$ cat src/rtl/set3_rns_mac.sv
// Residue-domain multiply-accumulate for the {2^(n+1)-1, 2^n, 2^n-1} RNS channels.
// A two-stage pipeline (product register, then accumulate) runs under a four-state control FSM.
module set3_rns_mac #(
    parameter int unsigned n     = 5,
    parameter int unsigned LEN_W = 8
) (
    input  logic             clk,
    input  logic             rst_n,
    input  logic             start,
    input  logic [LEN_W-1:0] len,
    input  logic             in_valid,
    output logic             in_ready,
    input  logic [n:0]       a1,
    input  logic [n:0]       w1,
    input  logic [n-1:0]     a2,
    input  logic [n-1:0]     w2,
    input  logic [n-1:0]     a3,
    input  logic [n-1:0]     w3,
    output logic             out_valid,
    input  logic             out_ready,
    output logic [n:0]       r1,
    output logic [n-1:0]     r2,
    output logic [n-1:0]     r3,
    output logic             busy
);

    localparam int unsigned K1  = n + 1;
    localparam int unsigned K3  = n;
    localparam int unsigned PW1 = 2 * K1;
    localparam int unsigned PW3 = 2 * K3;
    localparam int unsigned SW1 = K1 + 1;
    localparam int unsigned SW3 = K3 + 1;

    localparam logic [1:0] IDLE  = 2'd0;
    localparam logic [1:0] ACC   = 2'd1;
    localparam logic [1:0] DRAIN = 2'd2;
    localparam logic [1:0] HOLD  = 2'd3;

    // End-around carry on a (k+1)-bit sum, then map all-ones onto canonical zero.
    function automatic logic [K1-1:0] norm1(input logic [SW1-1:0] s);
        logic [K1-1:0] t;
        t = s[K1-1:0] + K1'(s[K1]);
        return (&t) ? '0 : t;
    endfunction

    function automatic logic [K3-1:0] norm3(input logic [SW3-1:0] s);
        logic [K3-1:0] t;
        t = s[K3-1:0] + K3'(s[K3]);
        return (&t) ? '0 : t;
    endfunction

    function automatic logic [K1-1:0] mul1(input logic [K1-1:0] a, input logic [K1-1:0] b);
        logic [PW1-1:0] p;
        p = PW1'(a) * PW1'(b);
        return norm1(SW1'(p[K1-1:0]) + SW1'(p[PW1-1:K1]));
    endfunction

    function automatic logic [K3-1:0] mul3(input logic [K3-1:0] a, input logic [K3-1:0] b);
        logic [PW3-1:0] p;
        p = PW3'(a) * PW3'(b);
        return norm3(SW3'(p[K3-1:0]) + SW3'(p[PW3-1:K3]));
    endfunction

    logic [1:0]       state, state_d;
    logic [LEN_W-1:0] len_q, len_d, count, count_d;
    logic             in_ready_d, out_valid_d, busy_d;
    logic             acc_clr_c, xfer_c;
    logic             p_valid;
    logic [K1-1:0]    p1;
    logic [n-1:0]     p2;
    logic [K3-1:0]    p3;

    assign xfer_c = in_valid & in_ready;

    // State and registered control outputs.
    always_ff @(posedge clk or negedge rst_n) begin
        if (!rst_n) begin
            state     <= IDLE;
            len_q     <= '0;
            count     <= '0;
            in_ready  <= 1'b0;
            out_valid <= 1'b0;
            busy      <= 1'b0;
        end else begin
            state     <= state_d;
            len_q     <= len_d;
            count     <= count_d;
            in_ready  <= in_ready_d;
            out_valid <= out_valid_d;
            busy      <= busy_d;
        end
    end

    // Next-state and next-output logic; outputs are precomputed so they flop with the state.
    always_comb begin
        state_d     = state;
        len_d       = len_q;
        count_d     = count;
        in_ready_d  = in_ready;
        out_valid_d = out_valid;
        busy_d      = busy;
        acc_clr_c   = 1'b0;
        case (state)
            IDLE: begin
                if (start) begin
                    acc_clr_c = 1'b1;
                    count_d   = '0;
                    busy_d    = 1'b1;
                    if (len != '0) begin
                        len_d      = len;
                        in_ready_d = 1'b1;
                        state_d    = ACC;
                    end else begin
                        out_valid_d = 1'b1;
                        state_d     = HOLD;
                    end
                end
            end
            ACC: begin
                if (xfer_c) begin
                    count_d = count + LEN_W'(1);
                    if (count + LEN_W'(1) == len_q) begin
                        in_ready_d = 1'b0;
                        state_d    = DRAIN;
                    end
                end
            end
            DRAIN: begin
                out_valid_d = 1'b1;
                state_d     = HOLD;
            end
            HOLD: begin
                if (out_ready) begin
                    out_valid_d = 1'b0;
                    busy_d      = 1'b0;
                    state_d     = IDLE;
                end
            end
            default: begin
                in_ready_d  = 1'b0;
                out_valid_d = 1'b0;
                busy_d      = 1'b0;
                state_d     = IDLE;
            end
        endcase
    end

    // Stage 1 registers the per-channel products; stage 2 folds them into the accumulators.
    always_ff @(posedge clk or negedge rst_n) begin
        if (!rst_n) begin
            p_valid <= 1'b0;
            p1      <= '0;
            p2      <= '0;
            p3      <= '0;
            r1      <= '0;
            r2      <= '0;
            r3      <= '0;
        end else begin
            p_valid <= xfer_c;
            if (xfer_c) begin
                p1 <= mul1(a1, w1);
                p2 <= a2 * w2;
                p3 <= mul3(a3, w3);
            end
            if (acc_clr_c) begin
                r1 <= '0;
                r2 <= '0;
                r3 <= '0;
            end else if (p_valid) begin
                r1 <= norm1(SW1'(r1) + SW1'(p1));
                r2 <= r2 + p2;
                r3 <= norm3(SW3'(r3) + SW3'(p3));
            end
        end
    end

endmodule

$ cat config.mk
export PLATFORM = asap7
export DESIGN_NAME = set3_rns_mac
export DESIGN_NICKNAME = d
export VERILOG_FILES = /design/src/rtl/set3_rns_mac.sv
export SDC_FILE = /design/constraint.sdc
export NUM_CORES = 1
export LEC_CHECK = 0
export ABC_CLOCK_PERIOD_IN_PS = 1616
export BUFFER_PORTS_ARGS = -buffer_cell BUFx4_ASAP7_75t_R
export CAP_MARGIN = 20
export CORE_MARGIN = 1
export CORE_UTILIZATION = 57
export CORNER = WC
export CTS_CLUSTER_DIAMETER = 5
export DETAILED_ROUTE_END_ITERATION = 12
export HOLD_SLACK_MARGIN = 8.0
export PLACE_DENSITY = 0.84
export RECOVER_POWER = 25
export SLEW_MARGIN = 20
export SYNTH_ARGS = -nofsm -noshare
export SYNTH_HDL_FRONTEND = slang
export SYNTH_SLANG_ARGS = --single-unit
$ cat constraint.sdc
# times in ps, capacitances in fF
create_clock -name clk -period 1616 [get_ports clk]
set_input_delay 242.4 -clock clk [delete_from_list [all_inputs] [get_ports clk]]
set_output_delay 242.4 -clock clk [all_outputs]
set_load 10 [all_outputs]
[Word-level counts from Yosys, hierarchy flattened]
Index checks and enable logic that the tools add are counted.
Storage, ports and cells
  flip-flop bits (word level): 54
  output and inout bits: 19
Operators by class
  $add $sub $neg: 10
  multiply operators: 3
  equal/unequal tests: 10
  muxes and demuxes: 32
  bitwise operators: 1
  reduce and logical (&&, ||, !) cells: 16
Operators by type and width (count)
  $mux 5: 6
  $mux 6: 4
  $mux 8: 2
  $pmux 8 s2: 1
  $reduce_and 5->1: 3
  $add 6x6->7: 2
  $add 5x5->6: 2
  $add 6x1->6: 2
  $mul 6x6->12: 1
  $ne 2x2->1 const B: 6
  $reduce_and 6->1: 2
  $add 5x1->5: 2
  $mul 5x5->10: 1
  $mux 1: 10
  $mux 2: 5
  $reduce_and 3->1: 3
  $add 8x1->8 const B: 1
  $eq 8x8->1: 1
  $pmux 2 s4: 1
  $reduce_and 4->1: 2
  $reduce_bool 8->1: 1
  $reduce_bool 2->1: 3
  $add 5x5->5: 1
  $mul 5x5->5: 1
  7 further kinds: 9

[Depth between registers and ports, before layout]
Gate-level depths: netlist of run 1.
  depth after elaboration: 6
  depth in mapped cells: 24
  depth with buffers taken out: 22

[Worst setup path after synthesis of run 1]
OpenSTA, ideal clock, no wires.
  kind: in2reg
  start point: input port a3[2]
  end point: register p3[0]
  data arrival time: 1283.9 ps
  data required time: 1575.3 ps
  path slack: 291.4 ps
  cell stages on the path: 21
  buffers on the path: 1
  cell sequence: BUFx2 > AND2x2 > FAx1 > INVx1 > FAx1 > INVx1 > FAx1 > FAx1 > FAx1 > XNOR2x2 > XNOR2x2 > XNOR2x2 > FAx1 > INVx1 > FAx1 > FAx1 > XOR2x2 > XNOR2x2 > NAND2x1 > OAI21x1 > OAI22x1
On the way
  cells in the longest elaborated chain, start to end: 5
Ends and longest elaborated chain
  from (decl): line 17  | input logic [n-1:0] a3,
  $mul 5x5->10 (*): line 60  | p = PW3'(a) * PW3'(b);
  $add 5x5->6 (*): line 61  | return norm3(SW3'(p[K3-1:0]) + SW3'(p[PW3-1:K3]));
  $add 5x1->5 (*): line 48  | t = s[K3-1:0] + K3'(s[K3]);
  $reduce_and 5->1: line 49  | return (&t) ? '0 : t;
  $mux 5 (*): line 49
  to (signal assigned): line 163  | p3 <= mul3(a3, w3);
  to (decl): line 71  | logic [K3-1:0] p3;
Mark *: on every way between the ends. The rest lies on a longest branch, timed or not.
A chain may end at the register's enable or synchronous reset.

[Final worst setup path of run 1]
  start point: input port a1[4]
  end point: register p1[3]
On the way
  cells in the longest elaborated chain, start to end: 5
Ends and longest elaborated chain
  from (decl): line 13  | input logic [n:0] a1,
  $mul 6x6->12 (*): line 54  | p = PW1'(a) * PW1'(b);
  $add 6x6->7 (*): line 55  | return norm1(SW1'(p[K1-1:0]) + SW1'(p[PW1-1:K1]));
  $add 6x1->6 (*): line 42  | t = s[K1-1:0] + K1'(s[K1]);
  $reduce_and 6->1: line 43  | return (&t) ? '0 : t;
  $mux 6 (*): line 43
  to (signal assigned): line 161  | p1 <= mul1(a1, w1);
  to (decl): line 69  | logic [K1-1:0] p1;
Marked as above.

==> flow_summary.ini, run 1 <==
[critical_path]
crit_path_max_fanout = 8
r2r_slack_ps = 868
critPathMaxStageDelay_ps = 198
cp_slowest_cell = FAx1
cp_data_arrival_time_ps = 1403
cp_common_cell = FAx1
crit_path_end_kind = register
path_cells = BUFx4, AND2x2, FAx1, INVx1, FAx1, INVx1, FAx1, XNOR2x2, XOR2x2, FAx1, OA21x2, AOI21x1, OA33x2, AO21x1, AO22x2, XNOR2x1, OR4x1, OA211x2
crit_type = in2reg
reg2reg_depth = 14
worst-endpoint-required_ps = 1695
crit_path_start_kind = primary input

[sta]
drv_slew = 55
setup_violations = 0
setup_tns_ps = 0
fmax_ghz = 0.755
finClkSkew_ps = 6.94
finalCritPeriodShare_pct = 81.9
fin_hold_ws_ps = 83.2
tightestPinTransition_ps = 362
rsz0062_at_grt = false
slew_headroom_pct = -13.1
fin_crit_ps = 1324
final_hold_viol_count = 0

[clocking]
cts-root-buf = BUFx4
hold_buffers = 0
cts_inserted_buffers = 5
clockBufferDepth = 2
clk_pin_slew_ps = 42
ctsResizeCount = 0
clkLatencyLatePin_ps = 86
cts.sinks = 54
cts_setup_buffers = 0
htreeDepth = 2
cts_tree = built

[layout]
layout_commonest_cell = INVx1
fin_nets = 894
area_delta_synth_final_pct = 10.6
final_area_um2 = 102
diodes = 0
drive_gt1_share_pct = 40.2
fillCellCount = 766
layout_common_cells = 93 x INVx1, 80 x AND2x2, 75 x XNOR2x2, 67 x BUFx4

[place]
gp_congestion = 0.551
dp_hpwl_mm = 1.28
port-buffer-count = 63
place_area_um2 = 101

[status]
status = complete, but fails checks
violations = max-slew violations

[floorplan]
dieWidth_um = 14.7
rows = 46
die_area_um2 = 216
die_h_um = 14.7
io-pin-count = 64
coreArea_um2 = 157
initial_core_util_pct = 58.6

[synth]
syn_area_um2 = 91.9
ys_warn_count = 1
yosys_register_bits = 54
syn_inst = 715
yosysTopAreaCell = DFFASRHQNx1
yosysTopAreaCellShare_pct = 22.3
syn_avg_cell_area_um2 = 0.129
yosysSeqAreaShare_pct = 22.3
synthDistinctLibCells = 43
synth_area_leaders = DFFASRHQNx1 22%, XNOR2x2 13%, FAx1 8.9%

[global_routing]
grt_pass1_vias = 6121
grt-ovfl-total = 0
grt_max_degree = 55
grt_usage_pct = 8.93
grt_first_pass_wirelength_mm = 2.65

[routing]
wl_per_cell_um = 1.70
first_iter_violations = 160
dr.pass1.iters = 4
drc = 0
dr_total_vias = 6184
routed_wl_mm = 1.53
vias_per_cell = 6.86
ant_nets = 0

[worst_hold_path]
hold_depth = 1
holdCritPathClass = reg2reg

[flow_run]
timing.max_cap.violations = 0

[pwr]
vdd_drop_max_mv = 1.03
powerDensity_nw_per_um2 = 3040
p_leak_nw = 1010
[per-stage QoR]
stage	power (mW)	worst slack, ps	std cells	util (%)
2_1_floorplan	0.271	291	768	-
3_3_place_gp	0.286	236	890	64.0
3_5_place_dp	0.292	202	892	64.1
4_1_cts	0.310	296	900	64.7
5_1_grt	0.321	245	902	64.8
6_report	0.310	292	902	64.8
[kinds of logic after synthesis]
kind of cell	after synthesis	synth area share, %
other	1	0.0476
XOR/XNOR	100	17.6
adder cells (fa/ha/maj)	58	11.5
flip-flops	54	22.3
AO/OA/AOI/OAI	143	18.1
buffers and inverters	129	7.87
AND/OR/NAND/NOR	230	22.7
[critical path, delay by kind of cell]
kind,cells,cell delay [ps]
simple gates,2,108
xor+xnor,3,156
fa+ha+maj,4,505
compound gates,6,285
buf+inv,3,104
[cell usage after synthesis (all sizes together)]
cell type  number
OR4             2
NOR2           29
NAND3           1
AO21           44
FA             40
OA22            2
AO222           1
NAND2          31
NOR3            3
OR2            16
TIEHI           1
OR5             2
OA31            2
XNOR2          86
OA21           22
AND2           83
AND4            8
XOR2           14
AO32            3
AOI22           1
INV            93
OA33            1
OAI22          16
MAJ            18
OR3            21
AND5            1
AOI21          11
AOI211          4
AND3           33
BUF            36
AOI221          2
DFFASRHQN      54
OAI21          16
OA211          10
AO221           2
AO31            1
AO22            5
[routing by layer]
| metal | share of wire [%] | wire length (um) | GRT usage (%) |
|---|---|---|---|
| M3 | 57 | 865 | 21.1 |
| M2 | 34 | 514 | 18.3 |
| M4 | 7.5 | 114 | 1.86 |
| M6 | 0 | 0 | 0 |
| M7 | 0 | 0 | 0 |
| M5 | 2.3 | 35 | 1.59 |
[where the power goes]
part	internal, mW	total [mW]	switching (mW)
logic	0.111	0.225	0.113
clock network	0.00852	0.0180	0.00942
registers	0.0496	0.0664	0.0167
total	0.169	0.310	0.139
[sequential cells by signal (all words and copies together) (netlist names)]
signal	count
busy	1
count	8
in_ready	1
len_q	8
out_valid	1
p1	6
p2	5
p3	5
p_valid	1
r1	6
r2	5
r3	5
state	2
[cell type report]
class | instances | area, um2 | area share, %
Clock buffer | 8 | 0.962 | 0.947
Inverter | 93 | 4.07 | 4.00
Multi-Input combinational cell | 531 | 64.2 | 63.1
Sequential cell | 54 | 20.5 | 20.1
Tap cell | 92 | 2.68 | 2.64
Tie cell | 54 | 2.36 | 2.32
Timing Repair Buffer | 70 | 6.94 | 6.83
[final timing paths]
kind,startpoint,endpoint
worst min register to register,r1[4]$_DFFE_PN0P_,r1[4]$_DFFE_PN0P_
min in group asynchronous,rst_n,len_q[6]$_DFFE_PN0P_
worst max register to register,r3[0]$_DFFE_PN0P_,r3[0]$_DFFE_PN0P_
worst min-delay path,r1[4]$_DFFE_PN0P_,r1[4]$_DFFE_PN0P_
max in group asynchronous,rst_n,r3[0]$_DFFE_PN0P_
worst max-delay path,a1[4],p1[3]$_DFFE_PN0P_
Note: power is estimated with default switching activity, not from simulation.
==> run 2: changes to the inputs <==
ABC_CLOCK_PERIOD_IN_PS = 1090   (was 1616)
CORE_UTILIZATION = 55   (was 57)
clock period = 1090 ps   (was 1616 ps; I/O delays follow)
==> run 2 against run 1 <==
Effect of this change:
- the flow finishes with violations (max-slew violations, negative setup slack)
- clock power grew 24%
- clock skew grew 0.65 ps
- first-iteration DRC count is 6.9% lower
- sequential power is 48% higher
- cell area increased by 9.4%
- critical path type unchanged
- largest cell class unchanged
==> flow_summary.ini, run 2 (same netlist as run 1, synthesis figures left out) <==
[status]
status = complete, but fails checks
violations = max-slew violations, negative setup slack

[clocking]
cts-root-buf = BUFx4
clk_pin_slew_ps = 45
cts_inserted_buffers = 5
htreeDepth = 2
cts_tree = built
cts.sinks = 54
clockBufferDepth = 2
clkLatencyLatePin_ps = 87
hold_buffers = 0

[layout]
fillCellCount = 840
area_delta_synth_final_pct = 21.0
multiInputGateArea_um2 = 64.9
final_area_um2 = 111
layout_commonest_cell = BUFx2
fin_nets = 994
diodes = 0
drive_gt1_share_pct = 47.0
layout.cells.non_filler = 1004
reg_top3 = count x8, len_q x8
final_core_util_pct = 68.2
layout_common_cells = 94 x BUFx2, 93 x INVx1, 75 x XNOR2x2, 70 x AND2x2
regArea_um2 = 20.5

[global_routing]
grt_max_degree = 55
use_m2_pct = 18.0
grt_first_pass_wirelength_mm = 2.64
grtUsagem4_pct = 1.90
grt-ovfl-total = 0
grt_pass1_vias = 6346
grt-busiest-layer = M3
grt_use_m3_pct = 19.4
grt_usage_pct = 8.50

[critical_path]
crit_path_end_kind = register
crit_path_max_fanout = 4
worst-endpoint-required_ps = 1142
cp_data_arrival_time_ps = 1147
critPathCapture = p3[0]$_DFFE_PN0P_
reg2reg_depth = 14
r2r-start = r3[0]$_DFFE_PN0P_
crit_path_start_kind = primary input
crit_type = in2reg
r2r_slack_ps = 347
r2r-end = r3[0]$_DFFE_PN0P_
crit_path_start = a3[1]

[sta]
fmax_ghz = 0.913
tightestPinTransition_ps = 362
fin_hold_ws_ps = 82.1
layout_setup_ws_ps = -5.63
finClkSkew_ps = 7.58
setup_tns_ps = -9.97
slew_headroom_pct = -13.3
setup_violations = 4
rsz0062_at_grt = true
drv_slew = 55
final_hold_viol_count = 0
fin_crit_ps = 1096
finalCritPeriodShare_pct = 101

[floorplan]
initial_core_util_pct = 56.4
io-pin-count = 64
die_h_um = 14.9
coreArea_um2 = 163
rows = 47
die_area_um2 = 223
dieWidth_um = 14.9

[pwr]
powerDensity_nw_per_um2 = 4300
fin_total_pwr_uw = 479
vdd_drop_max_mv = 1.62
p_leak_nw = 1180

[place]
place_area_um2 = 108
gp_congestion = 0.564
dp_hpwl_mm = 1.29
port-buffer-count = 63
place_inst = 990
dp_slack_ps = -139

[routing]
routed_wl_mm = 1.51
dr_total_vias = 6457
wl_per_cell_um = 1.50
ant_nets = 0
first_iter_violations = 149
drc = 0
vias_per_cell = 6.43
dr.pass1.iters = 4

[worst_hold_path]
holdCritPathClass = reg2reg
hold_depth = 1

[flow_run]
timing.max_cap.violations = 0
## run 2: critical path: stages
cell	delay (ps)
BUFx12f	20
AND2x4	30
FAx1	55
INVx1	28
FAx1	76
INVx1	28
FAx1	87
FAx1	71
INVx1	25
MAJx2	50
MAJx2	46
AO221x1	44
OA21x2	29
AOI211x1	24
XNOR2x2	61
FAx1	58
FAx1	48
XOR2x2	60
XNOR2x2	56
NAND2x1	19
OAI21x1	31
OAI22x1	34
## run 2: how the worst min path moves through the flow
stage	startpoint	endpoint	slack, ps
final	r1[4]$_DFFE_PN0P_	r1[4]$_DFFE_PN0P_	82
after global routing	in_ready$_DFFE_PN0P_	in_ready$_DFFE_PN0P_	86
after CTS	r1[4]$_DFFE_PN0P_	r1[4]$_DFFE_PN0P_	83
after detailed placement	r1[4]$_DFFE_PN0P_	r1[4]$_DFFE_PN0P_	84
after global placement	r1[1]$_DFFE_PN0P_	r1[1]$_DFFE_PN0P_	81
after floorplan	r1[1]$_DFFE_PN0P_	r1[1]$_DFFE_PN0P_	79
## run 2: what timing repair did
action                                  4_1_cts  5_1_grt
gates resized for setup                      39        4
endpoints found under the setup margin       10       11
pin swaps                                    40       17
setup buffers                                 6        0
## run 2: final cells by class
type	count	share of cell area [%]
tie cells	54	2.12
multi-input cells	531	58.4
clock inverters	3	0.223
repair buffers	170	14.3
inverters	93	3.66
flip-flops and latches	54	18.4
clock buffers	5	0.459
well taps	94	2.47
## run 2: layer usage
layer | wire length (um) | up-vias
M1 | - | 2562
M2 | 520 | 3587
M3 | 848 | 272
M4 | 108 | 36
M5 | 33 | 0
M6 | 0 | 0
M7 | 0 | -
## run 2: power by group
| part | internal [mW] | switching [mW] |
|---|---|---|
| registers | 0.0735 | 0.0243 |
| clock network | 0.00761 | 0.0148 |
| logic | 0.187 | 0.171 |
| total | 0.268 | 0.210 |
==> run 3: changes to the inputs <==
PLACE_DENSITY = 0.85   (was 0.84)
==> run 3 against run 2 <==
Effect of this change:
- the flow finishes with violations (max-slew violations)
- die area stayed put
- sequential power is essentially flat
- worst setup slack better by 7.5 ps
- power about the same
- clock skew shrank 2.3 ps
- fmax increased by 0.69%
- core utilization is essentially flat
- combinational power barely moved
- final cell count about the same
- critical path depth stayed put
- register-to-register slack better by 4 ps
- non-clock buffer count is 1 higher
==> flow_summary.ini, run 3 (same netlist as run 1, synthesis figures left out) <==
[pwr]
powerDensity_nw_per_um2 = 4300
p_comb_share_pct = 74.9
p_sw_share_pct = 43.4
vdd_drop_max_mv = 1.48
p_int_uw = 269
p_leak_nw = 1180
power.switching_uw = 208
pwr-share-seq_pct = 20.5
clockPowerShare_pct = 4.6

[routing]
routed_wl_mm = 1.50
drc = 0
dr_total_vias = 6412
wl_per_cell_um = 1.49
first_iter_violations = 170
vias_per_cell = 6.39
ant_nets = 0
dr.pass1.iters = 4

[critical_path]
crit_path_max_fanout = 4
worst-endpoint-required_ps = 1140
cp_data_arrival_time_ps = 1138
crit_path_start_kind = primary input
crit_path_end_kind = register
crit_type = in2reg

[global_routing]
grt_usage_pct = 8.45
grt_max_degree = 55
grt-ovfl-total = 0
grt_first_pass_wirelength_mm = 2.62
grt_pass1_vias = 6335

[floorplan]
die_area_um2 = 223
io-pin-count = 64
coreArea_um2 = 163
rows = 47
initial_core_util_pct = 56.4
die_h_um = 14.9
dieWidth_um = 14.9

[layout]
reg_top3 = count x8, len_q x8
fin_nets = 995
drive_gt1_share_pct = 47.2
final_area_um2 = 111
diodes = 0
layout_common_cells = 94 x BUFx2, 93 x INVx1, 75 x XNOR2x2, 68 x AND2x2, 57 x BUFx4
area_delta_synth_final_pct = 20.9
layout_commonest_cell = BUFx2
final_core_util_pct = 68.2

[sta]
finClkSkew_ps = 5.27
slew_headroom_pct = -9.81
fin_crit_ps = 1088
finalCritPeriodShare_pct = 99.8
drv_slew = 55
setup_tns_ps = 0
fin_hold_ws_ps = 82.7
setup_violations = 0
fmax_ghz = 0.919
final_hold_viol_count = 0
tightestPinTransition_ps = 351
rsz0062_at_grt = true

[flow_run]
timing.max_cap.violations = 0

[worst_hold_path]
holdCritPathClass = reg2reg

[clocking]
clkLatencyLatePin_ps = 84
cts.sinks = 54
cts-root-buf = BUFx4
clk_pin_slew_ps = 41
htreeDepth = 2
cts_tree = built
clockBufferDepth = 2
cts_inserted_buffers = 5

[status]
violations = max-slew violations
status = complete, but fails checks

[place]
dp_hpwl_mm = 1.29
port-buffer-count = 63
gp_congestion = 0.573
place_area_um2 = 108
-- run 3: path summary, 6_finish.rpt --
| check | from | slack, ps | to | cells past startpoint |
|---|---|---|---|---|
| min in group asynchronous | rst_n | 154 | count[7]$_DFFE_PN0P_ | 1 |
| max in group asynchronous | rst_n | 867 | r3[4]$_DFFE_PN0P_ | 1 |
| worst min-delay path | r1[4]$_DFFE_PN0P_ | 83 | r1[4]$_DFFE_PN0P_ | 1 |
| worst min register to register | r1[4]$_DFFE_PN0P_ | 83 | r1[4]$_DFFE_PN0P_ | 1 |
| worst max register to register | r3[0]$_DFFE_PN0P_ | 351 | r3[0]$_DFFE_PN0P_ | 14 |
| worst max-delay path | w3[2] | 2 | p3[1]$_DFFE_PN0P_ | 22 |
-- run 3: cell type report --
class                      instances  area (um2)
multi-input combinational        531        65.1
fill                             816        51.9
sequential                        54        20.5
timing repair buffer             171        15.7
inverter                          93        4.07
tap                               94        2.74
tie                               54        2.36
clock buffer                       6       0.685
-- run 3: per-stage QoR --
step,total power [mW],worst slack [ps],instances
detailed placement,0.455,-133,993
global route,0.499,-28.9,1003
finish,0.478,1.88,1003
CTS,0.479,0.154,1002
global placement,0.449,-118,990
floorplan,0.402,-118,768
-- run 3: layer usage --
metal / vias up / GRT usage [%] / wire [um]
M1: 2559 / - / -
M2: 3537 / 17.4 / 522
M3: 283 / 19.8 / 842
M4: 33 / 1.47 / 101
M5: 0 / 1.70 / 31
M6: 0 / 0 / 0
M7: - / 0 / 0
-- run 3: critical path, stage by stage --
cell      delay (ps)
BUFx12f           21
AND2x4            28
FAx1              58
INVx1             29
FAx1              76
INVx1             27
FAx1              86
FAx1              67
INVx1             25
MAJx2             49
MAJx2             46
AO221x1           44
OA21x2            28
AOI211x1          23
XNOR2x2           61
FAx1              58
FAx1              48
XOR2x2            60
XNOR2x2           56
NAND2x1           19
OAI21x1           31
OAI22x1           32
-- run 3: timing repair --
action | 4_1_cts | 5_1_grt
hold buffers | 0 | 0
setup buffers | 4 | 1
endpoints found under the setup margin | 11 | 11
endpoints found under the hold margin | 0 | 0
resized for setup | 30 | 11
pin swaps | 28 | 12
-- run 3: power groups by stage --
| stage | Sequential, mW | Combinational, mW | Clock (mW) |
|---|---|---|---|
| global route | 0.100 | 0.375 | 0.0236 |
| finish | 0.0982 | 0.358 | 0.0220 |
| floorplan | 0.0929 | 0.309 | 0 |
| global placement | 0.0991 | 0.349 | 0 |
| detailed placement | 0.0998 | 0.355 | 0 |
| CTS | 0.0984 | 0.358 | 0.0225 |
